[config.mk]
export PLATFORM = ihp-sg13g2
export DESIGN_NAME = multicycle_alu
export DESIGN_NICKNAME = d
export VERILOG_FILES = /design/src/rtl/multicycle_alu.sv
export SDC_FILE = /design/constraint.sdc
export NUM_CORES = 1
export LEC_CHECK = 0
export BUFFER_PORTS_ARGS = -buffer_cell sg13g2_buf_2
export CORE_MARGIN = 24
export CORE_UTILIZATION = 60
export CTS_CLUSTER_DIAMETER = 200
export DETAILED_ROUTE_END_ITERATION = 10
export HOLD_SLACK_MARGIN = 0.08
export PLACE_DENSITY_LB_ADDON = 0.05
export SYNTH_ARGS = -nofsm -noshare
export SYNTH_HDL_FRONTEND = slang
export SYNTH_SLANG_ARGS = --single-unit
export TNS_END_PERCENT = 100
[constraint.sdc]
create_clock -name clk -period 6.08 [get_ports clk]
set_clock_uncertainty 0.15 [all_clocks]
set_input_delay 0 -clock clk [delete_from_list [all_inputs] [get_ports clk]]
set_output_delay 0 -clock clk [all_outputs]
set_load 0.005 [all_outputs]
[src/rtl/multicycle_alu.sv]
// Registered-output ALU: seven single-cycle ops plus an N-cycle shift-add multiply.
// A valid/ready handshake is used on both the operand side and the result side.
module multicycle_alu #(
  parameter int N      = 32,
  parameter bit MUL_EN = 1'b1
) (
  input  logic         clk,
  input  logic         rst_n,
  input  logic         in_valid,
  output logic         in_ready,
  input  logic [2:0]   op,
  input  logic         cin,
  input  logic [N-1:0] a,
  input  logic [N-1:0] b,
  output logic         out_valid,
  input  logic         out_ready,
  output logic [N-1:0] f,
  output logic         cout,
  output logic         v,
  output logic         z,
  output logic         busy
);

  localparam int             CW   = $clog2(N + 1);
  localparam logic [CW-1:0]  LAST = CW'(N - 1);
  localparam logic [CW-1:0]  DONE = CW'(N);

  localparam logic [2:0] OP_ADD = 3'b000, OP_SUB = 3'b001, OP_AND = 3'b010,
                         OP_OR  = 3'b011, OP_XOR = 3'b100, OP_NOR = 3'b101,
                         OP_SLT = 3'b110, OP_MUL = 3'b111;

  typedef enum logic {IDLE, MUL} state_t;

  state_t         state, state_d;
  logic [N-1:0]   f_d, mcand, mcand_d, b_eff;
  logic           cout_d, v_d, load, out_free, accept, add_c0;
  logic [N:0]     add_sum, step_sum;
  logic [2*N-1:0] prod, prod_d, prod_step, prod_fin;
  logic [CW-1:0]  cnt, cnt_d;

  assign out_free = !out_valid || out_ready;
  assign in_ready = rst_n && (state == IDLE) && out_free;
  assign accept   = in_valid && in_ready;
  assign busy     = (state == MUL);

  // SUB reuses the adder as a + ~b + 1; cin only reaches the adder for ADD.
  assign b_eff   = (op == OP_SUB) ? ~b : b;
  assign add_c0  = (op == OP_SUB) ? 1'b1 : ((op == OP_ADD) ? cin : 1'b0);
  assign add_sum = {1'b0, a} + {1'b0, b_eff} + {{N{1'b0}}, add_c0};

  // Multiplier sits in the low half of prod and shifts out as the product shifts in.
  assign step_sum  = {1'b0, prod[2*N-1:N]} + {1'b0, (prod[0] ? mcand : {N{1'b0}})};
  assign prod_step = {step_sum, prod[N-1:1]};
  assign prod_fin  = (cnt == DONE) ? prod : prod_step;

  always_comb begin
    // NOTE: every signal gets a default first so no path leaves it unassigned (no latch).
    state_d = state;
    load    = 1'b0;
    f_d     = f;
    cout_d  = cout;
    v_d     = v;
    prod_d  = prod;
    mcand_d = mcand;
    cnt_d   = cnt;

    case (state)
      IDLE: begin
        if (accept) begin
          load   = 1'b1;
          cout_d = 1'b0;
          v_d    = 1'b0;
          case (op)
            OP_ADD, OP_SUB: begin
              f_d    = add_sum[N-1:0];
              cout_d = add_sum[N];
              v_d    = (a[N-1] ^ b_eff[N-1] ^ add_sum[N-1]) ^ add_sum[N];
            end
            OP_AND: f_d = a & b;
            OP_OR:  f_d = a | b;
            OP_XOR: f_d = a ^ b;
            OP_NOR: f_d = ~(a | b);
            OP_SLT: f_d = {{(N-1){1'b0}}, ($signed(a) < $signed(b))};
            OP_MUL: begin
              if (MUL_EN) begin
                load    = 1'b0;
                state_d = MUL;
                prod_d  = {{N{1'b0}}, b};
                mcand_d = a;
                cnt_d   = '0;
              end else begin
                f_d = '0;
              end
            end
            default: f_d = '0;
          endcase
        end
      end

      MUL: begin
        if (cnt != DONE) begin
          prod_d = prod_step;
          cnt_d  = cnt + 1'b1;
        end
        // A finished product waits here (cnt == DONE) until the result slot is free.
        if ((cnt >= LAST) && out_free) begin
          load    = 1'b1;
          f_d     = prod_fin[N-1:0];
          cout_d  = |prod_fin[2*N-1:N];
          v_d     = 1'b0;
          state_d = IDLE;
          prod_d  = '0;
          cnt_d   = '0;
        end
      end

      default: state_d = IDLE;
    endcase
  end

  always_ff @(posedge clk or negedge rst_n) begin
    if (!rst_n) begin
      state     <= IDLE;
      out_valid <= 1'b0;
      f         <= '0;
      cout      <= 1'b0;
      v         <= 1'b0;
      z         <= 1'b0;
      prod      <= '0;
      mcand     <= '0;
      cnt       <= '0;
    end else begin
      // NOTE: non-blocking assignments so every register samples pre-edge values.
      state  <= state_d;
      f      <= f_d;
      cout   <= cout_d;
      v      <= v_d;
      prod   <= prod_d;
      mcand  <= mcand_d;
      cnt    <= cnt_d;
      if (load) begin
        out_valid <= 1'b1;
        z         <= (f_d == '0);
      end else if (out_ready) begin
        out_valid <= 1'b0;
      end
    end
  end

endmodule

Yosys cells after proc, flatten, opt, wreduce, memory -nomap -nowiden. Cells that the tools add are included.

Bits in registers: 139. Input port bits: 72. Output and inout bits: 38. Logic and storage cells: 88.

Add/sub/neg operators: 4. Order comparisons: 2. Equal/unequal tests: 13. Multiplexer cells: 37. Bitwise operators: 9. Reductions and logical operators: 14.

Operator list (count): $mux W64 (5); $pmux W32 S6 (1); $mux W32 (4); $pmux W64 S2 (1); $add A32 B32 Y33 (2); $not A32 Y32 (2); $pmux W32 S2 (1); $add A33 B1 Y33 (1); $and A32 B32 Y32 (1); $logic_not A32 Y1 (1); $lt A32 B32 Y1 (1); $or A32 B32 Y32 (1); $reduce_or A32 Y1 (1); $xor A32 B32 Y32 (1); $mux W6 (4); $mux W1 (16); $eq A3 B3 Y1 const B (4); $pmux W6 S2 (1); $pmux W1 S2 (4); $add A6 B1 Y6 const B (1); $eq A3 B2 Y1 const B (2); $eq A6 B6 Y1 const B (1); $ge A6 B5 Y1 const B (1); $ne A6 B6 Y1 const B (1); 14 further kinds (21).

Logic depth before layout (Yosys ltp). Gate-level depths: netlist of the first run.

Depth after elaboration: 9. Mapped depth: 27. Depth with buffers taken out: 17.

Worst setup path after synthesis of the first run. Ideal clock, no wire load.

Kind: input -> register. From: input port op[1]. To: register z. Setup time: 0.129 ns. Arrival: 2.576 ns. Data required time: 5.801 ns. Path slack: 3.225 ns. Cell stages on the path: 25. Buffers on the path: 8. Cells stage by stage: buf_8 > or2_1 > buf_8 > nor2_1 > buf_4 > xnor2_1 > or3_1 > buf_2 > nand4_1 > nand3_1 > buf_4 > and3_1 > buf_2 > o21ai_1 > buf_4 > a221oi_1 > buf_4 > mux2_1 > nand4_1 > nand4_1 > nor3_1 > nand4_1 > or4_1 > or4_1 > o21ai_1.

Longest elaborated chain between the ends: 8. Elaborated cells between the ends (all ways): 21. Those cells by class: 2 x add/sub; 7 x eq/ne; 9 x mux; 3 x reduce/logical.

RTL lines: from (decl) (line 11) `input logic [2:0] op,`; $eq A3 B1 Y1 or $logic_not A3 Y1 (tied branches) (line 47, 48, 73); $mux W32 or $mux W1 (tied branches) (line 47, 48); $add A32 B32 Y33 or $mux W1 (tied branches) (line 49, 48); $add A33 B1 Y33 (line 49) `assign add_sum = {1'b0, a} + {1'b0, b_eff} + {{N{1'b0}}, add_c0};`; $pmux W32 S6 * (line 73) `case (op)`; $mux W32 * (line 69) `if (accept) begin`; $pmux W32 S2 * (line 67) `case (state)`; net f_d[20] (line 35) `logic [N-1:0] f_d, mcand, mcand_d, b_eff;`; $logic_not A32 Y1 * (line 143) `z <= (f_d == '0);`; to (signal assigned) (line 143); to (decl) (line 20) `output logic z,`.

Mark *: on every way through the listed nets, which the timed path passes. The rest lies on a longest branch. A chain may end at the register's enable or synchronous reset.

Worst setup path after layout of the first run.
From: input port op[0]. To: register z.

Same word-level chain as after synthesis.

==> results_dict.tcl, run 1 <==
set metrics [dict create \
    avgViaCountPerCell 6.90 \
    fin_crit_sh_pct 65.8 \
    syn-num-nets 2486 \
    layout_commonest_cell "o21ai_1" \
    status "finished with violations" \
    cp-start-kind "input port" \
    die_w_um 265 \
    initial_core_util_pct 61.4 \
    fillers 2442 \
    grt_max_degree 17 \
    slew_viol_final 0 \
    critical_path_class "input port to register" \
    n_tap_cell 0 \
    grt_antenna_before_repair 0 \
    crit_buf_inv 3 \
    htreeDepth 5 \
    timing.fmax_mhz 250 \
    dp_hpwl_mm 60.0 \
    tightest_slew_ns 0.584 \
    dieHeight_um 265 \
    synthCells 2414 \
    p_sw_w 0.00146 \
    path_max_fanout 8 \
    crit_chain "dlygate4sd3_1, buf_2, buf_1, nor2b_1, nand2_1, o21ai_1, nand3b_1, nand4_1, a21o_1, nand4_1, o21ai_1, a221oi_1, o21ai_1, nand2_1, a221oi_1, xnor2_1, o21ai_1, nor3_1, nand4_1, o21ai_1" \
    dr.pass1.iters 5 \
    clockPowerShare_pct 24.9 \
    place_congestion 0.555 \
    place_ws_ns 2.25 \
    timing.final.ws_setup_ns 2.08 \
    final_cells 2578 \
    num_vias 17783 \
    route.detailed.drc 0 \
    first_iter_violations 1585 \
    grt.total_usage_pct 13.7 \
    layout-drive-gt1-share_pct 6.44 \
    max_cap_violations 0 \
    max-vdd-ir-drop_uv 3300 \
    ios 110 \
    fin_crit_ns 4.00 \
    cts.sinks 139 \
    layout.nets 2641 \
    p_int_w 0.00307 \
    diodes 0 \
    crit_top_cell "o21ai_1" \
    dr_wl_metal4_mm 5.60 \
    syn_area_per_cell_sq_um 11.7 \
    ys_types 34 \
    cts_tree "built" \
    grt_pass1_wl_mm 114 \
    p_leak_nw 1080 \
    hold_violations 0 \
    ys_warn_count 1 \
    cts-hold-fix-buffers 83 \
    worst-endpoint-required_ns 6.17 \
    total_power_w 0.00452 \
    crit_path_top_delay_cell "o21ai_1" \
    final_cell_mix "o21ai_1, nand2_1, buf_1" \
    p_comb_share_pct 32.8 \
    ys_seq_area_share_pct 24.2 \
    syn_to_final_growth_pct 10.9 \
    synth_area_sq_um 28100 \
    metal3_length_mm 34.1 \
    setup-tns-final_ns 0 \
    clk_pin_slew_worst_paths_ns 0.03 \
    power_density_nw_per_um2 145 \
    p_seq_share_pct 42.3 \
    switching_share_pct 32.2 \
    drv_fanout 1 \
    synth_seq_cells 139 \
    cp-end-kind "register" \
    utilization_pct 68.1 \
    cts_buffers 49 \
    rsz0062_at_grt "no" \
    cts-root-buf "buf_8" \
    crit_family "compound AO/OA/AOI/OAI gates" \
    wl_per_cell_um 28.6 \
    finalSetupViolations 0 \
    min_path_type "input port to register" \
    post-cts-setup-buffers 0 \
    drt_wl_total_mm 73.8 \
    cts_buffer_depth 3 \
    wl_metal2_mm 34.0 \
    clock_latency_ns 0.37 \
    num_rows 56 \
    violations "max-fanout violations" \
    core_area_sq_um 45800 \
    io_buffers 109 \
    ant_nets 0 \
    cts_resized 0 \
    critPathMaxStageDelay_ns 0.36 \
    arrival_ns 4.09 \
    dp_cells 2435 \
    grt_pass1_vias 17045 \
    grt_overflow 0 \
    die-area_sq_um 70000 \
    max_slew_margin_pct 76.7 \
]
[power by group through the flow]
stage	registers, W	logic, W	clock network (W)
CTS	0.00191	0.00146	0.00113
global placement	0.00191	0.00138	0
detailed placement	0.00192	0.00141	0
finish	0.00191	0.00149	0.00113
floorplan	0.00176	0.00118	0
global route	0.00195	0.00164	0.00118
[worst register-to-register path, stage by stage (launching register included)]
cell,delay [ns]
dfrbpq_1,0.25
buf_1,0.20
buf_1,0.20
nand2_1,0.15
and2_1,0.11
o21ai_1,0.14
and2_1,0.13
a221oi_1,0.08
a21o_1,0.21
a22oi_1,0.17
o21ai_1,0.17
o21ai_1,0.12
nand4_1,0.25
a21oi_1,0.18
a22oi_1,0.11
nor3_1,0.24
xnor2_1,0.17
nand3_1,0.13
o21ai_1,0.15
a21oi_1,0.08
[metrics by stage]
| step | instance area [sq um] | hold WS, ns |
|---|---|---|
| 4_1_cts | 31200 | 0.0879 |
| 6_report | 31200 | 0.107 |
| 2_1_floorplan | 28100 | -0.0765 |
| 3_3_place_gp | 28300 | 0.0697 |
| 3_5_place_dp | 28300 | 0.0687 |
| 5_1_grt | 31200 | 0.106 |
[Yosys cell counts]
cell type	n	area (sq um)
buf_2	35	318
o21ai_1	333	3020
and3_1	27	343
and4_1	14	203
xnor2_1	104	1510
nor3_1	65	590
nand3b_1	14	178
nor4_1	30	327
nand4_1	44	479
nor2_1	178	1290
inv_2	1	7.26
a21o_1	67	851
nor2_2	1	10.9
nand2b_1	39	354
nor2b_1	31	281
nand2_2	2	21.8
nand3_1	116	1050
a21oi_2	3	43.5
a21oi_1	174	1580
or2_1	34	308
buf_1	268	1950
mux2_1	40	726
and2_1	71	644
or4_1	8	116
inv_1	100	544
buf_4	6	87.1
a22oi_1	73	792
nand2_1	289	2100
dfrbpq_1	139	6810
or3_1	10	127
buf_8	6	142
a221oi_1	54	784
xor2_1	37	537
nor4_2	1	21.8
[registers in the layout, indices dropped and copies added, names as in the netlist]
signal,flops
z,1
f,32
cout,1
out_valid,1
cnt,6
busy,1
v,1
mcand,32
prod,64
[final timing paths]
kind | from | end | slack [ns] | depth (start not counted)
min in group asynchronous | rst_n | f[1] | 0.31 | 3
max in group asynchronous | rst_n | prod[62] | 4.54 | 7
worst max-delay path | op[0] | z | 2.08 | 20
worst max register to register | prod[0] | cout | 2.56 | 19
worst min register to register | prod[46] | prod[46] | 0.15 | 2
worst min-delay path | b[15] | prod[15] | 0.11 | 4
[per-layer routing]
layer / up-vias / GRT usage (%) / part of all wire (%)
Metal2: 8158 / 32.2 / 46
Metal1: 8706 / - / -
Metal5: - / 0 / 0.087
Metal4: 19 / 0.967 / 7.6
Metal3: 900 / 22.8 / 46
[final cells by class]
type | count | area [sq um] | share of cell area, %
inverters | 101 | 552 | 1.77
flip-flops and latches | 139 | 6810 | 21.8
repair buffers | 419 | 3990 | 12.8
clock inverters | 11 | 59.9 | 0.192
clock buffers | 49 | 1500 | 4.82
multi-input cells | 1859 | 18300 | 58.6
[kinds of logic after synthesis]
group	synth area share (%)
DFF	24.2
and+or+nand+nor	30.0
AOI/OAI and AO/OA	25.1
buffers and inverters	10.8
muxes	2.58
xor gates and xnor gates	7.27
Power figures use the tool's default switching activity.
==> run 2, diff against run 1 <==
clock period = 4.05 ns   (was 6.08 ns; I/O delays follow)
==> run 2 against run 1 <==
The run still ends with max-fanout violations unresolved. Design area increased by 0.21%. Critical path type unchanged. Via count fell by 0.28%. Sequential power increased by 50%. Sequential cell count stayed put. First-iteration DRC count up 7.1%. Hold slack gained 0.0076 ns. Cell count rose by 0.31%.
==> results_dict.tcl, run 2 (synthesized netlist as in run 1, its figures left out) <==
set metrics [dict create \
    die_w_um 265 \
    cp-end-kind "register" \
    num_vias 17733 \
    cts_buffers 49 \
    hold_violations 0 \
    largest_reg_flops 64 \
    cts.sinks 139 \
    placed_area_sq_um 28300 \
    num_rows 56 \
    arrival_ns 3.88 \
    wl_metal2_mm 35.0 \
    grt.total_usage_pct 13.7 \
    max_cap_violations 0 \
    fin_crit_ns 3.79 \
    cts_tree "built" \
    place_congestion 0.574 \
    grt_antenna_before_repair 0 \
    layout.nets 2649 \
    status "finished with violations" \
    final_area_sq_um 31300 \
    tightest_slew_ns 0.613 \
    n_tap_cell 0 \
    rsz0062_at_grt "no" \
    cts_buffer_depth 3 \
    layout-drive-gt1-share_pct 6.69 \
    layout_commonest_cell "o21ai_1" \
    htreeDepth 5 \
    ios 110 \
    ant_nets 0 \
    min_path_type "input port to register" \
    core_area_sq_um 45800 \
    timing.fmax_mhz 264 \
    fin_crit_sh_pct 93.6 \
    cp-start-kind "input port" \
    worst-endpoint-required_ns 4.14 \
    clk_pin_slew_worst_paths_ns 0.02 \
    drv_fanout 1 \
    finalSetupViolations 0 \
    slew_viol_final 0 \
    dr_wl_metal4_mm 5.39 \
    dp_hpwl_mm 60.0 \
    diodes 0 \
    io_buffers 109 \
    setup-tns-final_ns 0 \
    path_max_fanout 8 \
    grt_pass1_vias 16595 \
    clock_latency_ns 0.37 \
    power_density_nw_per_um2 218 \
    regMostFlops "prod" \
    initial_core_util_pct 61.4 \
    grt_pass1_wl_mm 113 \
    dieHeight_um 265 \
    die-area_sq_um 70000 \
    cts-root-buf "buf_8" \
    syn_to_final_growth_pct 11.1 \
    critical_path_class "input port to register" \
    grt_max_degree 17 \
    p_leak_nw 1080 \
    metal3_length_mm 34.0 \
    dr.pass1.iters 5 \
    first_iter_violations 1697 \
    max-vdd-ir-drop_uv 8940 \
    top_regs "prod (64), f (32), mcand (32)" \
    avgViaCountPerCell 6.86 \
    wl_per_cell_um 28.8 \
    drt_wl_total_mm 74.6 \
    violations "max-fanout violations" \
    route.detailed.drc 0 \
    max_slew_margin_pct 75.6 \
    final_cell_mix "o21ai_1, nand2_1, buf_1" \
    grt_overflow 0 \
]
## run 2: cell count changes in the layout (fill, tap and decap cells not counted)
| cell | change |
|---|---|
| nor2_2 | +1 |
| buf_2 | +4 |
| buf_4 | +1 |
| nor2_1 | -1 |
| dlygate4sd3_1 | -3 |
| buf_8 | +1 |
| buf_1 | +5 |
## run 2: cell type report
cell class / instances / area, sq um
Clock inverter: 11 / 59.9
Clock buffer: 49 / 1500
Inverter: 101 / 552
Sequential cell: 139 / 6810
Timing Repair Buffer: 427 / 4050
Multi-Input combinational cell: 1859 / 18300
Fill cell: 2432 / 14600
## run 2: timing repair
action | CTS | global route
setup buffers | 0 | 4
endpoints found under the setup margin | 0 | 3
hold buffers | 80 | 0
resized for setup | 0 | 1
endpoints found under the hold margin | 102 | 0
## run 2: final timing paths
| check | slack (ns) | depth (start not counted) | start | to |
|---|---|---|---|---|
| max in group asynchronous | 2.24 | 8 | rst_n | prod[55] |
| worst max-delay path | 0.26 | 21 | op[2] | z |
| min in group asynchronous | 0.26 | 3 | rst_n | prod[17] |
| worst max register to register | 0.68 | 20 | prod[0] | cout |
| worst min-delay path | 0.11 | 4 | a[22] | mcand[22] |
| worst min register to register | 0.14 | 2 | mcand[3] | mcand[3] |
## run 2: report_power, final
part | internal, W | switching [W]
Sequential | 0.00252 | 0.000356
Combinational | 0.000922 | 0.00133
Clock | 0.00118 | 0.000516
## run 2: through the flow
| stage | cells | hold slack (ns) | utilization [%] | power [W] | worst slack [ns] |
|---|---|---|---|---|---|
| final | 2586 | 0.115 | 68.2 | 0.00682 | 0.258 |
| after global routing | 2586 | 0.107 | 68.2 | 0.00716 | 0.0201 |
| after CTS | 2582 | 0.0851 | 68.1 | 0.00677 | 0.141 |
| after detailed placement | 2442 | 0.0852 | 61.9 | 0.00501 | 0.146 |
| after global placement | 2442 | 0.0787 | 61.9 | 0.00495 | 0.262 |
| after floorplan | 2414 | -0.0765 | - | 0.00440 | 1.20 |
## run 2: per-layer routing
layer,part of all wire [%],vias to the layer above,track usage (%)
Metal3,46,859,22.4
Metal2,47,8145,32.7
Metal5,0.26,-,0.0248
Metal4,7.2,15,0.849
Metal1,-,8714,-
## run 2: worst max-delay path: stages
cell and delay, ns:
dlygate4sd3_1 0.36, buf_2 0.09, buf_1 0.17, inv_1 0.20, nand2_1 0.20, o21ai_1 0.13
nand3b_1 0.26, and3_1 0.17, mux2_1 0.13, o21ai_1 0.10, dlygate4sd3_1 0.39, nand4_1 0.15
or4_1 0.22, or3_1 0.13, nor4_1 0.18, and4_1 0.21, and4_1 0.18, nand4_1 0.16
or4_1 0.19, or4_1 0.18, o21ai_1 0.09
==> run 3, diff against run 2 <==
CORE_UTILIZATION = 55   (was 60)
MAX_ROUTING_LAYER = Metal4   (was unset)
==> run 3 against run 2 <==
The run still ends with max-fanout violations unresolved. Design area down 0.17%. Non-clock buffer count unchanged. Global-route usage up 4.0 points. Combinational power about the same. Critical path type unchanged. Die area up 7.4%. Register-to-register slack worse by 0.15 ns.
==> results_dict.tcl, run 3 (synthesized netlist as in run 1, its figures left out) <==
set metrics [dict create \
    final_cells 2586 \
    htreeDepth 5 \
    setup-tns-final_ns 0 \
    worst-endpoint-required_ns 4.13 \
    cp-start-kind "input port" \
    metal3_length_mm 34.6 \
    fin_crit_sh_pct 93.8 \
    layout_commonest_cell "o21ai_1" \
    crit_chain "dlygate4sd3_1, buf_2, inv_2, buf_1, o21ai_1, nand3_1, a21oi_1, nand4_1, nand2_2, and3_1, o21ai_1, buf_1, a221oi_1, mux2_1, nand4_1, nand4_1, nor3_1, nand4_1, or4_1, or4_1, o21ai_1" \
    initial_core_util_pct 55.8 \
    final_cell_mix "o21ai_1, nand2_1, buf_1" \
    max_slew_margin_pct 75.4 \
    drt_wl_total_mm 76.0 \
    total_power_w 0.00682 \
    die-area_sq_um 75200 \
    grt_overflow 0 \
    grt_pass1_wl_mm 116 \
    status "finished with violations" \
    place_congestion 0.674 \
    arrival_ns 3.88 \
    regMostFlops "prod" \
    ios 110 \
    rsz0062_at_grt "no" \
    cts_buffer_depth 3 \
    dp_hpwl_mm 61.6 \
    slew_viol_final 0 \
    grt_pass1_vias 16964 \
    largest_reg_flops 64 \
    final_area_sq_um 31200 \
    min_path_type "input port to register" \
    layout.nets 2649 \
    rrSetupSlack_ns 0.53 \
    grt_max_degree 17 \
    p_leak_nw 1360 \
    drv_fanout 1 \
    max-vdd-ir-drop_uv 8480 \
    num_rows 59 \
    grt.total_usage_pct 17.8 \
    syn_to_final_growth_pct 10.9 \
    placed_area_sq_um 28400 \
    layout-drive-gt1-share_pct 6.54 \
    dr_wl_metal4_mm 6.16 \
    io_buffers 109 \
    dieHeight_um 274 \
    dp_cells 2444 \
    power_density_nw_per_um2 218 \
    fin_crit_ns 3.80 \
    n_tap_cell 0 \
    top_regs "prod (64), f (32), mcand (32)" \
    tightest_slew_ns 0.617 \
    cp-end-kind "register" \
    dr.pass1.iters 5 \
    wl_per_cell_um 29.4 \
    clock_latency_ns 0.37 \
    crit_path_top_delay_cell "a221oi_1" \
    avgViaCountPerCell 6.87 \
    die_w_um 274 \
    critical_path_class "input port to register" \
    first_iter_violations 1470 \
    violations "max-fanout violations" \
    route.detailed.drc 0 \
    crit_top_cell "nand4_1" \
    core_area_sq_um 50400 \
    cts_tree "built" \
    hold_violations 0 \
    timing.hold.ws_ns 0.112 \
    ant_nets 0 \
    cts-root-buf "buf_8" \
    path_max_fanout 8 \
    diodes 0 \
    cts.sinks 139 \
    grt_antenna_before_repair 0 \
    cts_buffers 49 \
    max_cap_violations 0 \
    finalSetupViolations 0 \
    critPathMaxStageDelay_ns 0.42 \
    num_vias 17771 \
    timing.fmax_mhz 263 \
    clk_pin_slew_worst_paths_ns 0.02 \
    wl_metal2_mm 35.3 \
]
run 3: layer usage:
metal | GRT usage, % | share of wire [%]
Metal2 | 30.2 | 46
Metal3 | 21.0 | 45
Metal4 | 1.22 | 8.1
Metal5 | - | 0
run 3: timing repair:
item	4_1_cts	5_1_grt
hold buffers	77	0
gates resized for setup	0	1
hold endpoints to repair	97	0
setup buffers	0	5
endpoints found under the setup margin	0	2
run 3: final cells by class:
type	count	area, sq um
fill	2835	19200
inverter	101	552
clock inverter	11	59.9
clock buffer	49	1500
multi-input combinational	1859	18300
timing repair buffer	427	4000
sequential	139	6810
run 3: through the flow:
step | util (%) | setup WS, ns
floorplan | - | 1.20
global placement | 56.2 | 0.281
detailed placement | 56.2 | 0.0617
CTS | 61.8 | 0.239
global route | 61.9 | 0.0156
finish | 61.9 | 0.253
run 3: critical path: cells and delay by family:
family | cells | cell delay [ns]
AND/OR/NAND/NOR | 10 | 1.76
AO/OA/AOI/OAI | 5 | 1.08
buffers and inverters | 5 | 0.79
multiplexers | 1 | 0.26
run 3: final timing paths:
| kind | startpoint | endpoint | cells after the start |
|---|---|---|---|
| max reg2reg | busy | z | 17 |
| min | b[27] | prod[27] | 4 |
| min in group asynchronous | rst_n | mcand[13] | 3 |
| max | op[0] | z | 21 |
| min reg2reg | prod[43] | prod[43] | 2 |
| max in group asynchronous | rst_n | f[7] | 8 |
run 3: report_power, final:
group | switching (W) | internal (W)
Clock | 0.000517 | 0.00118
Combinational | 0.00133 | 0.000911
Sequential | 0.000361 | 0.00252
Total | 0.00221 | 0.00460
